--- src/rtl/rs_encoder_param.sv ---
// Systematic Reed-Solomon encoder over GF(2^M) with valid/ready streams on both sides.
// Data symbols pass through; NPAR parity symbols follow, highest degree first.
module rs_encoder_param #(
    parameter int unsigned M    = 8,
    parameter logic [M:0]  PRIM = 9'h11D,
    parameter int unsigned NPAR = 6,
    parameter int unsigned FCR  = 1
) (
    input  logic         clk,
    input  logic         rst,
    input  logic         s_valid,
    output logic         s_ready,
    input  logic [M-1:0] s_data,
    input  logic         s_last,
    output logic         m_valid,
    input  logic         m_ready,
    output logic [M-1:0] m_data,
    output logic         m_parity,
    output logic         m_last,
    output logic         busy,
    output logic         err_len
);

    localparam int unsigned KMAX = (1 << M) - 1 - NPAR;
    localparam logic [M-1:0] KMAX_W = M'(KMAX);
    localparam int unsigned PW = (NPAR > 1) ? $clog2(NPAR) : 1;
    localparam logic [PW-1:0] PLAST = PW'(NPAR - 1);

    function automatic logic [M-1:0] gf_mul(input logic [M-1:0] a, input logic [M-1:0] b);
        logic [M-1:0] p;
        logic [M-1:0] aa;
        p  = '0;
        aa = a;
        for (int unsigned i = 0; i < M; i++) begin
            if (b[i]) p = p ^ aa;
            if (aa[M-1]) aa = (aa << 1) ^ PRIM[M-1:0];
            else         aa = aa << 1;
        end
        return p;
    endfunction

    // Expands prod (x + alpha^(FCR+i)); the monic top coefficient is dropped.
    function automatic logic [NPAR-1:0][M-1:0] gen_poly();
        logic [NPAR:0][M-1:0] g;
        logic [M-1:0]         root;
        g    = '0;
        g[0] = M'(1);
        root = M'(1);
        for (int unsigned i = 0; i < FCR; i++) root = gf_mul(root, M'(2));
        for (int unsigned i = 0; i < NPAR; i++) begin
            for (int unsigned j = NPAR; j >= 1; j--) g[j] = g[j-1] ^ gf_mul(g[j], root);
            g[0] = gf_mul(g[0], root);
            root = gf_mul(root, M'(2));
        end
        return g[NPAR-1:0];
    endfunction

    localparam logic [NPAR-1:0][M-1:0] G = gen_poly();

    typedef enum logic [1:0] {S_IDLE, S_DATA, S_PARITY} state_t;

    state_t                state_q, state_d;
    logic [NPAR-1:0][M-1:0] r_q, r_d, r_upd, r_shift;
    logic [M-1:0]          cnt_q, cnt_d, cnt_inc;
    logic [PW-1:0]         pcnt_q, pcnt_d;
    logic [M-1:0]          o_data_q, o_data_d;
    logic                  o_valid_q, o_valid_d;
    logic                  o_par_q, o_par_d;
    logic                  o_last_q, o_last_d;
    logic                  err_q, err_d;
    logic                  slot, xfer;
    logic [M-1:0]          fb;

    always_comb begin
        slot    = !o_valid_q || m_ready;
        s_ready = slot && (state_q != S_PARITY);
        xfer    = s_valid && s_ready;
        cnt_inc = cnt_q + 1'b1;

        fb       = r_q[NPAR-1] ^ s_data;
        r_upd[0] = gf_mul(fb, G[0]);
        r_shift[0] = '0;
        for (int unsigned i = 1; i < NPAR; i++) begin
            r_upd[i]   = r_q[i-1] ^ gf_mul(fb, G[i]);
            r_shift[i] = r_q[i-1];
        end

        state_d   = state_q;
        r_d       = r_q;
        cnt_d     = cnt_q;
        pcnt_d    = pcnt_q;
        o_data_d  = o_data_q;
        o_valid_d = o_valid_q;
        o_par_d   = o_par_q;
        o_last_d  = o_last_q;
        err_d     = err_q;

        // A free slot with nothing new to load means the held symbol was consumed.
        if (slot) o_valid_d = 1'b0;

        unique case (state_q)
            S_IDLE: begin
                if (xfer) begin
                    o_data_d  = s_data;
                    o_valid_d = 1'b1;
                    o_par_d   = 1'b0;
                    o_last_d  = 1'b0;
                    r_d       = r_upd;
                    cnt_d     = M'(1);
                    if (s_last) begin
                        state_d = S_PARITY;
                    end else if (KMAX_W == M'(1)) begin
                        state_d = S_PARITY;
                        err_d   = 1'b1;
                    end else begin
                        state_d = S_DATA;
                    end
                end
            end
            S_DATA: begin
                if (xfer) begin
                    o_data_d  = s_data;
                    o_valid_d = 1'b1;
                    o_par_d   = 1'b0;
                    o_last_d  = 1'b0;
                    r_d       = r_upd;
                    cnt_d     = cnt_inc;
                    if (s_last) begin
                        state_d = S_PARITY;
                    end else if (cnt_inc == KMAX_W) begin
                        state_d = S_PARITY;
                        err_d   = 1'b1;
                    end
                end
            end
            S_PARITY: begin
                if (slot) begin
                    o_data_d  = r_q[NPAR-1];
                    o_valid_d = 1'b1;
                    o_par_d   = 1'b1;
                    o_last_d  = 1'b0;
                    r_d       = r_shift;
                    pcnt_d    = pcnt_q + 1'b1;
                    if (pcnt_q == PLAST) begin
                        o_last_d = 1'b1;
                        r_d      = '0;
                        cnt_d    = '0;
                        pcnt_d   = '0;
                        state_d  = S_IDLE;
                    end
                end
            end
            default: state_d = S_IDLE;
        endcase
    end

    always_ff @(posedge clk) begin
        if (rst) begin
            state_q   <= S_IDLE;
            r_q       <= '0;
            cnt_q     <= '0;
            pcnt_q    <= '0;
            o_data_q  <= '0;
            o_valid_q <= 1'b0;
            o_par_q   <= 1'b0;
            o_last_q  <= 1'b0;
            err_q     <= 1'b0;
        end else begin
            state_q   <= state_d;
            r_q       <= r_d;
            cnt_q     <= cnt_d;
            pcnt_q    <= pcnt_d;
            o_data_q  <= o_data_d;
            o_valid_q <= o_valid_d;
            o_par_q   <= o_par_d;
            o_last_q  <= o_last_d;
            err_q     <= err_d;
        end
    end

    assign m_valid  = o_valid_q;
    assign m_data   = o_data_q;
    assign m_parity = o_par_q;
    assign m_last   = o_last_q;
    assign busy     = (state_q != S_IDLE);
    assign err_len  = err_q;

endmodule

--- config.mk ---
export PLATFORM = asap7
export DESIGN_NAME = rs_encoder_param
export DESIGN_NICKNAME = d
export VERILOG_FILES = /design/src/rtl/rs_encoder_param.sv
export SDC_FILE = /design/constraint.sdc
export NUM_CORES = 1
export LEC_CHECK = 0
export ABC_AREA = 0
export BUFFER_PORTS_ARGS = -buffer_cell BUFx3_ASAP7_75t_R
export CAP_MARGIN = 10
export CORE_MARGIN = 1
export CORE_UTILIZATION = 45
export CORNER = BC
export CTS_CLUSTER_DIAMETER = 5
export DETAILED_ROUTE_END_ITERATION = 6
export SLEW_MARGIN = 10
export SYNTH_ARGS = -nofsm -noshare
export SYNTH_HDL_FRONTEND = slang
export SYNTH_SLANG_ARGS = --single-unit
--- constraint.sdc ---
# times in ps, capacitances in fF
create_clock -name clk -period 350 [get_ports clk]
set_clock_uncertainty 15 [all_clocks]
set_input_delay 52.5 -clock clk [delete_from_list [all_inputs] [get_ports clk]]
set_output_delay 52.5 -clock clk [all_outputs]
set_load 10 [all_outputs]
==> impl_metrics.json, run 1 <==
{
  "swShare": 0.3791,
  "timing.setup.tns_ps": 0,
  "coreArea_sq_um": 148.9,
  "grt_overflow_total": 0,
  "combPwrFrac": 0.701,
  "root_buffer": "BUFx4",
  "power_density_nw_per_um2": 35750,
  "crit_family": "simple AND/OR/NAND/NOR gates",
  "gr-usage-m3": 0.1507,
  "gp_congestion": 0.5563,
  "fin_util": 0.4932,
  "hpwl_um": 862.5,
  "die_w_um": 14.32,
  "dr.pass1.iters": 4,
  "ys_ff_latch": 73,
  "p_clk_frac": 0.090,
  "fin_area_sq_um": 73.45,
  "setup_viol": 0,
  "pin_count": 27,
  "crit_end": "r_q[11]",
  "grt_use_m2": 0.1971,
  "cp_cell_sequence": "INVx1 > AND4x1 > BUFx3 > OR2x2 > OR3x1 > OA211x2 > NOR2x1",
  "cp-end-kind": "register",
  "min_period_ps": 272.6,
  "synth_cells": 508,
  "postCtsResizedCells": 0,
  "power_frac_seq": 0.208,
  "postCtsSetupBuffers": 0,
  "dr.first_iter.drc_count": 94,
  "cts_tree": "done",
  "tightest_slew_ps": 121.0,
  "arrival_ps": 295,
  "cap_violations": 0,
  "grt_pass1_vias": 4083,
  "crit_required_ps": 373,
  "clkTransAtPathRegs_ps": 19,
  "rr_endpoint": "r_q[11]",
  "critPathBufInv": 2,
  "fin_crit_sh": 0.7788,
  "vias": 4449,
  "syn_nets": 521,
  "layout_common_cells": "DFFHQNx1 (72), INVx1 (58), XNOR2x2 (43)",
  "cts_buffers": 9,
  "ys_seq_area_frac": 0.3116,
  "use_m4": 0.01396,
  "p_leak_nw": 45.62,
  "worstSetupPathType": "register to register",
  "avgViaCountPerCell": 7.222,
  "crit_fanout": 21,
  "crit_cells": 7,
  "rows": 45,
  "fmax_mhz": 3669,
  "switching_power_mw": 0.9953,
  "totalWireLength_um": 1331,
  "grt_max_degree": 78,
  "drive_gt1_frac": 0.3821,
  "cts_sinks": 73,
  "clk_path_buf_depth": 2,
  "yosys_warnings": 1,
  "maxSlewViolCount": 0,
  "max_stage_delay_ps": 54,
  "final_net_count": 534,
  "synth.distinct_cells": 29,
  "startpoint": "state_q[1]",
  "r2r_setup_slack_ps": 77,
  "drc": 0,
  "clk_latency_ps": 48,
  "htree_levels": 3,
  "hold_class": "input port to register",
  "die_y_um": 14.32,
  "relSlewSlack": 0.6220,
  "placed_area_sq_um": 71.62,
  "timing.rr.start": "state_q[1]",
  "final_common_cell": "DFFHQNx1",
  "rsz0062_at_grt": "false",
  "startpoint_type": "register",
  "finalHoldViolations": 0,
  "p_int_mw": 1.630,
  "io_buffers": 26,
  "wl_per_cell_um": 2.161,
  "r2r_cells": 7,
  "dieArea_sq_um": 205.1,
  "syn_area_per_cell_sq_um": 0.1345,
  "cts_hold_buf": 0,
  "outcome": "complete, no violations",
  "antenna_cells": 0,
  "irDropWorstVdd_mv": 9.106,
  "start_util": 0.4587,
  "syn_area_sq_um": 68.32,
  "drtAntennaViolNets": 0,
  "syn2layout_area_growth_pct": 7.511,
  "grt_first_pass_wirelength_um": 2080,
  "busiest_layer": "M2",
  "cp_slowest_cell": "DFFHQNx2",
  "grt.total_usage": 0.07910
}
-- cell type report --
cell class,instances,area [sq um]
fill,735,75.48
multi-input combinational,345,42.06
sequential,73,21.30
timing repair buffer,34,3.091
tap,90,2.624
inverter,58,2.537
clock buffer,15,1.764
clock inverter,1,0.07290
-- power groups by stage --
stage          combinational (mW)  clock [mW]  sequential, mW
4_1_cts                      1.84       0.240           0.547
6_report                     1.84       0.237           0.547
3_3_place_gp                 1.83           0           0.559
2_1_floorplan                1.70           0           0.548
5_1_grt                      1.91       0.247           0.552
3_5_place_dp                 1.83           0           0.559
-- metal layers --
layer / part of all wire / wire length [um]
M7: 0 / 0
M6: 0 / 0
M2: 0.46 / 613
M3: 0.47 / 626
M4: 0.049 / 65
M5: 0.019 / 25
-- registers in the layout (all words and copies together), names as in the netlist --
signal / count
m_parity: 1
pcnt_q: 3
m_valid: 1
r_q: 48
m_data: 8
state_q: 2
cnt_q: 8
m_last: 1
err_len: 1
-- cell families (layout without fill, tap and decap cells) --
logic type / count (synthesis) / after routing / synth area share
flops: 73 / 73 / 0.3116
simple gates: 129 / 129 / 0.1699
xor+xnor: 73 / 73 / 0.1739
buf+inv: 90 / 108 / 0.07277
compound gates: 143 / 143 / 0.2719
-- cells in the mapped netlist (all sizes together) --
cell,n,share of area
DFFHQN,73,0.31
INV,58,0.037
XNOR2,55,0.13
AOI211,39,0.10
BUF,32,0.036
OA211,30,0.051
OA21,30,0.045
OR3,26,0.034
NAND2,23,0.029
AND3,21,0.027
NOR2,20,0.026
AND2,19,0.024
XOR2,18,0.042
AO21,17,0.022
OAI22,10,0.021
AND4,8,0.012
AO32,6,0.010
OR4,6,0.0090
AOI21,4,0.0068
OA222,4,0.010
OR2,4,0.0051
AO22,2,0.0038
OR5,2,0.0034
OAI21,1,0.0017
-- worst min-delay path by stage --
stage                       start       to  slack, ps  cells past startpoint
after floorplan           err_len  err_len         20                      1
after global placement    err_len  err_len         21                      1
after detailed placement  err_len  err_len         22                      1
after CTS                  s_last  err_len          6                      3
after global routing       s_last  err_len          5                      3
final                      s_last  err_len          8                      3
-- stage by stage --
step / hold WS (ps) / instances / setup slack, ps / power (mW)
6_report: 8.062 / 616 / 77.43 / 2.626
5_1_grt: 5.395 / 616 / 69.67 / 2.709
4_1_cts: 5.997 / 616 / 78.78 / 2.631
3_5_place_dp: 21.50 / 600 / 62.66 / 2.393
3_3_place_gp: 21.11 / 600 / 65.98 / 2.389
2_1_floorplan: 20.35 / 508 / 88.04 / 2.247
-- worst reg2reg max path, stage delays in order, from the launching register on --
cell and delay, ps:
DFFHQNx2 54, INVx1 22, AND4x1 21, BUFx3 29
OR2x2 54, OR3x1 34, OA211x2 26, NOR2x1 7
Power figures use the tool's default switching activity.
==> inputs of run 2 (changes only) <==
--- a/config.mk
+++ b/config.mk
@@ -5,7 +5,7 @@
 export SDC_FILE = /design/constraint.sdc
 export NUM_CORES = 1
 export LEC_CHECK = 0
-export ABC_AREA = 0
+export ABC_AREA = 1
 export BUFFER_PORTS_ARGS = -buffer_cell BUFx3_ASAP7_75t_R
 export CAP_MARGIN = 10
 export CORE_MARGIN = 1
@@ -13,6 +13,7 @@
 export CORNER = BC
 export CTS_CLUSTER_DIAMETER = 5
 export DETAILED_ROUTE_END_ITERATION = 6
+export PLACE_DENSITY = 0.66
 export SLEW_MARGIN = 10
 export SYNTH_ARGS = -nofsm -noshare
 export SYNTH_HDL_FRONTEND = slang
==> constraint.sdc (replaced) <==
# times in ps, capacitances in fF
create_clock -name clk -period 235 [get_ports clk]
set_clock_uncertainty 15 [all_clocks]
set_input_delay 35.25 -clock clk [delete_from_list [all_inputs] [get_ports clk]]
set_output_delay 35.25 -clock clk [all_outputs]
set_load 10 [all_outputs]
==> run 2 against run 1 <==
The flow now finishes with violations (setup timing). Area after synthesis increased by 11%. Global-route usage rose by 1.5 points. Fmax up 1.2%. Count of clock-buffer cells in the layout decreased by 1. Critical path depth rose by 3. First-iteration DRC count rose by 48%. Largest cell class unchanged.
==> impl_metrics.json, run 2 <==
{
  "largest_reg_flops": 48,
  "hpwl_um": 1308,
  "clk_path_buf_depth": 2,
  "final_net_count": 786,
  "clkTransAtPathRegs_ps": 19,
  "maxSlewViolCount": 0,
  "final_common_cell": "BUFx3",
  "ys_seq_area_frac": 0.2797,
  "yosys.area_share.adder": 0,
  "cts_sinks": 73,
  "rr_endpoint": "r_q[19]",
  "rsz0062_at_grt": "true",
  "drtAntennaViolNets": 0,
  "synth_top_area_share": 0.2797,
  "crit_fanout": 7,
  "clk_latency_ps": 50,
  "synth_compound_area_frac": 0.2667,
  "grt_overflow_total": 0,
  "grt.total_usage": 0.09427,
  "yosys.area_share.xor_xnor": 0.1345,
  "syn_area_per_cell_sq_um": 0.1193,
  "synth_top_area_cell": "DFFHQNx1",
  "pin_count": 27,
  "dr.pass1.iters": 4,
  "yosys_warnings": 1,
  "tightest_slew_ps": 68.24,
  "wl_per_cell_um": 1.974,
  "yosysMostFrequentCell": "INVx1",
  "synth_comb_area_leader": "compound AO/OA/AOI/OAI gates",
  "r2r_setup_slack_ps": -34,
  "coreArea_sq_um": 164.5,
  "syn_area_sq_um": 76.09,
  "ys_dominant_reg_cell": "DFFHQNx1",
  "cts_buffers": 9,
  "rows": 47,
  "min_path_cells": 4,
  "start_util": 0.4627,
  "timing.rr.start": "r_q[47]",
  "min_period_ps": 269.3,
  "dr.first_iter.drc_count": 139,
  "htree_levels": 3,
  "die_y_um": 15.00,
  "synth_cells": 638,
  "relSlewSlack": 0.7867,
  "grt_first_pass_wirelength_um": 2712,
  "setup_viol": 34,
  "cp-end-kind": "register",
  "seqCellArea_sq_um": 21.32,
  "setup_slack_ps": -34.27,
  "multiInputGateArea_sq_um": 48.52,
  "gp_congestion": 0.6153,
  "synth_common_cells": "INVx1 (99), DFFHQNx1 (73), NOR2x1 (62)",
  "violations": "setup timing",
  "finalHoldViolations": 0,
  "arrival_ps": 290,
  "worstSetupPathType": "register to register",
  "timing.setup.tns_ps": -748.3,
  "min_to": "m_valid",
  "antenna_cells": 0,
  "cts_tree": "done",
  "dieArea_sq_um": 225.1,
  "avgViaCountPerCell": 6.892,
  "synth.area.top_cells": "DFFHQNx1 (28%), XOR2x2 (10%), NOR2x1 (7.1%), OA21x2 (5.9%), INVx1 (5.7%)",
  "placed_area_sq_um": 88.95,
  "drc": 0,
  "io_buffers": 26,
  "die_w_um": 15.00,
  "fin_util": 0.5698,
  "regMostFlops": "r_q",
  "syn2layout_area_growth_pct": 23.15,
  "vias": 6010,
  "hold_class": "input port to register",
  "nFillCells": 871,
  "fin_crit_sh": 1.146,
  "startpoint_type": "register",
  "synth-simple-area-share": 0.2290,
  "drive_gt1_frac": 0.4293,
  "hp-start": "s_valid",
  "grt_max_degree": 44,
  "outcome": "finished with violations",
  "ys_async_sr_fraction": 0,
  "syn_nets": 651,
  "fin_area_sq_um": 93.71,
  "ys_ff_latch": 73,
  "synth.distinct_cells": 35,
  "fmax_mhz": 3714,
  "totalWireLength_um": 1721,
  "layout_common_cells": "BUFx3 (134), INVx1 (89), DFFHQNx1 (71)",
  "grt_pass1_vias": 5554,
  "cap_violations": 0,
  "root_buffer": "BUFx4",
  "whs_ps": 2.874,
  "crit_required_ps": 256,
  "r2r_cells": 10
}
-- run 2: per-layer routing --
layer	wire, um	up-vias	global-route usage
M3	865	320	0.1956
M7	0	-	0
M1	-	2382	-
M2	671	3291	0.2183
M6	0	0	0
M4	166	17	0.02505
M5	17	0	0.01629
-- run 2: cell type report --
cell class,instances,share of cell area
clock buffers,14,0.02023
clock inverters,2,0.001867
inverters,103,0.05057
multi-input cells,432,0.5178
flip-flops and latches,73,0.2275
well taps,94,0.02925
repair buffers,154,0.1528
-- run 2: worst max path at each step --
stage | start | end | depth (start not counted)
after CTS | r_q[47] | r_q[19] | 10
after global placement | s_data[7] | r_q[19] | 11
final | r_q[47] | r_q[19] | 10
after detailed placement | s_data[7] | r_q[19] | 11
after floorplan | r_q[47] | r_q[47] | 8
after global routing | r_q[47] | r_q[19] | 10
-- run 2: what timing repair did --
item	4_1_cts	5_1_grt
resized for setup	8	6
endpoints found under the setup margin	36	41
endpoints found under the hold margin	2	1
setup buffers	9	13
hold buffers	3	1
pin swaps	26	25
-- run 2: cells by family after synthesis --
family,after synthesis
and+or+nand+nor,191
AOI/OAI and AO/OA,178
buffers and inverters,133
DFF,73
xor gates and xnor gates,63
-- run 2: stage by stage --
stage	setup slack [ps]	cells
floorplan	-36.63	638
global placement	-31.66	831
detailed placement	-32.04	831
finish	-34.27	872
global route	-39.27	872
CTS	-34.01	859
-- run 2: worst max-delay path, cell delays in order (launching register included) --
cell	delay (ps)
DFFHQNx1	47
XOR2x2	39
XOR2x2	33
XOR2x2	30
XOR2x2	23
NOR2x1	9
NOR2x1	9
NAND2x1	12
AND3x1	21
AOI21x1	8
AOI21x1	9
Power of run 2 is not shown: default switching activity piles up to over one toggle a cycle in this logic, so the estimate is an artifact.
==> inputs of run 3 (changes only) <==
--- a/config.mk
+++ b/config.mk
@@ -8,6 +8,7 @@
 export ABC_AREA = 1
 export BUFFER_PORTS_ARGS = -buffer_cell BUFx3_ASAP7_75t_R
 export CAP_MARGIN = 10
+export CORE_ASPECT_RATIO = 0.6
 export CORE_MARGIN = 1
 export CORE_UTILIZATION = 45
 export CORNER = BC
@@ -18,3 +19,4 @@
 export SYNTH_ARGS = -nofsm -noshare
 export SYNTH_HDL_FRONTEND = slang
 export SYNTH_SLANG_ARGS = --single-unit
+export TNS_END_PERCENT = 1
==> run 3 against run 2 <==
Fmax is 1.4% higher. Cell area shrank 2.0%. Cell count is 3.3% lower. The flow still finishes with violations (setup timing). Largest cell class unchanged. Via count is 0.80% higher. Routed wire length rose by 3.1%. Worst hold slack better by 3.8 ps. First-iteration DRC count up 12%.
==> impl_metrics.json, run 3 (synthesis gave the netlist of run 2 again) <==
{
  "wl_m3_um": 792,
  "hold_class": "input port to register",
  "seqCellArea_sq_um": 21.29,
  "cts_buffers": 9,
  "hpwl_um": 1360,
  "pin_count": 27,
  "fin_cells": 843,
  "die_w_um": 18.79,
  "maxSlewViolCount": 0,
  "r2r_cells": 14,
  "rr_endpoint": "r_q[44]",
  "layout_common_cells": "BUFx3 (126), INVx1 (95), DFFHQNx1 (73)",
  "dr.pass1.iters": 4,
  "totalWireLength_um": 1774,
  "min_path_cells": 3,
  "root_buffer": "BUFx4",
  "grt_use_m2": 0.2596,
  "timing.rr.start": "r_q[46]",
  "grt_overflow_total": 0,
  "rsz0062_at_grt": "true",
  "htree_levels": 3,
  "min_to": "r_q[21]",
  "violations": "setup timing",
  "setup_slack_ps": -30.50,
  "drt-m2-wl_um": 779,
  "worstSetupPathType": "register to register",
  "use_m4": 0.02464,
  "relSlewSlack": 0.6754,
  "dr.first_iter.drc_count": 155,
  "timing.setup.tns_ps": -678.7,
  "outcome": "finished with violations",
  "drive_gt1_frac": 0.4070,
  "vias": 6058,
  "multiInputGateArea_sq_um": 48.17,
  "avgViaCountPerCell": 7.186,
  "coreArea_sq_um": 167.2,
  "dieArea_sq_um": 226.8,
  "arrival_ps": 286,
  "drc": 0,
  "start_util": 0.4550,
  "cp-end-kind": "register",
  "fmax_mhz": 3766,
  "grt_pass1_vias": 5580,
  "clkTransAtPathRegs_ps": 19,
  "wl_per_cell_um": 2.104,
  "clk_path_buf_depth": 2,
  "wl_m4_um": 176,
  "finalHoldViolations": 0,
  "drtAntennaViolNets": 0,
  "die_y_um": 12.07,
  "final_net_count": 778,
  "crit_fanout": 3,
  "final_common_cell": "BUFx3",
  "busiest_layer": "M2",
  "startpoint_type": "register",
  "cap_violations": 0,
  "gr-usage-m3": 0.1749,
  "rows": 37,
  "grt_first_pass_wirelength_um": 2789,
  "r2r_setup_slack_ps": -31,
  "grt.total_usage": 0.09673,
  "cts_sinks": 73,
  "gp_congestion": 0.6305,
  "min_period_ps": 265.5,
  "nFillCells": 859,
  "cts_tree": "done",
  "fin_crit_sh": 1.130,
  "io_buffers": 26,
  "dp_cells": 816,
  "grt_max_degree": 39,
  "largest_reg_flops": 48,
  "tightest_slew_ps": 103.9,
  "setup_viol": 36,
  "clk_latency_ps": 49,
  "crit_required_ps": 255,
  "hp-start": "rst",
  "syn2layout_area_growth_pct": 20.73,
  "regMostFlops": "r_q",
  "antenna_cells": 0
}
[run 3: changes by cell type in the layout (fill, tap and decap cells not counted), sizes merged]
cell,before,now
BUF,168,159
[run 3: cell type report]
type | instances | area share
flip-flops and latches | 73 | 0.2317
multi-input cells | 432 | 0.5244
clock buffers | 13 | 0.01984
well taps | 74 | 0.02349
repair buffers | 146 | 0.1482
clock inverters | 2 | 0.002063
inverters | 103 | 0.05031
[run 3: per-stage QoR]
step	instance area, sq um	util	hold WS, ps	setup WS (ps)
2_1_floorplan	76.15	-	20.34	-37.10
3_3_place_gp	88.38	0.5285	21.02	-30.62
3_5_place_dp	88.38	0.5285	21.68	-34.26
4_1_cts	91.50	0.5472	5.973	-30.14
5_1_grt	91.87	0.5493	5.630	-38.92
6_report	91.87	0.5493	6.689	-30.50
[run 3: worst max-delay path, cell delays in order, from the launching register on]
cell and delay [ps]:
DFFHQNx1 46, BUFx3 19, XNOR2x2 25, BUFx6f 14, OAI21x1 12, BUFx3 18, AOI21x1 14, INVx1 11
AOI21x1 11, OAI21x1 12, NAND2x1 13, AOI21x1 12, NAND2x1 12, AOI21x1 9, AOI21x1 9
[run 3: what timing repair did]
action / 4_1_cts / 5_1_grt
setup buffers: 6 / 3
endpoints found under the setup margin: 36 / 43
hold buffers: 3 / 0
pin swaps: 21 / 15
gates resized for setup: 7 / 5
gates cloned: 0 / 0
hold endpoints to repair: 2 / 0
[run 3: how the worst max path moves through the flow]
stage / slack (ps) / to / from / depth (start not counted)
after floorplan: -37 / r_q[19] / r_q[46] / 10
after global placement: -31 / r_q[12] / s_data[7] / 9
after detailed placement: -34 / r_q[12] / s_data[7] / 9
after CTS: -30 / r_q[44] / r_q[46] / 13
after global routing: -39 / r_q[44] / r_q[46] / 14
final: -31 / r_q[44] / r_q[46] / 14
[run 3: per-layer routing]
metal,part of all wire,vias up
M7,0,-
M6,0,0
M5,0.014,0
M4,0.099,33
M3,0.45,319
M2,0.44,3341
M1,-,2365
Power of run 3 is left out for the same reason.
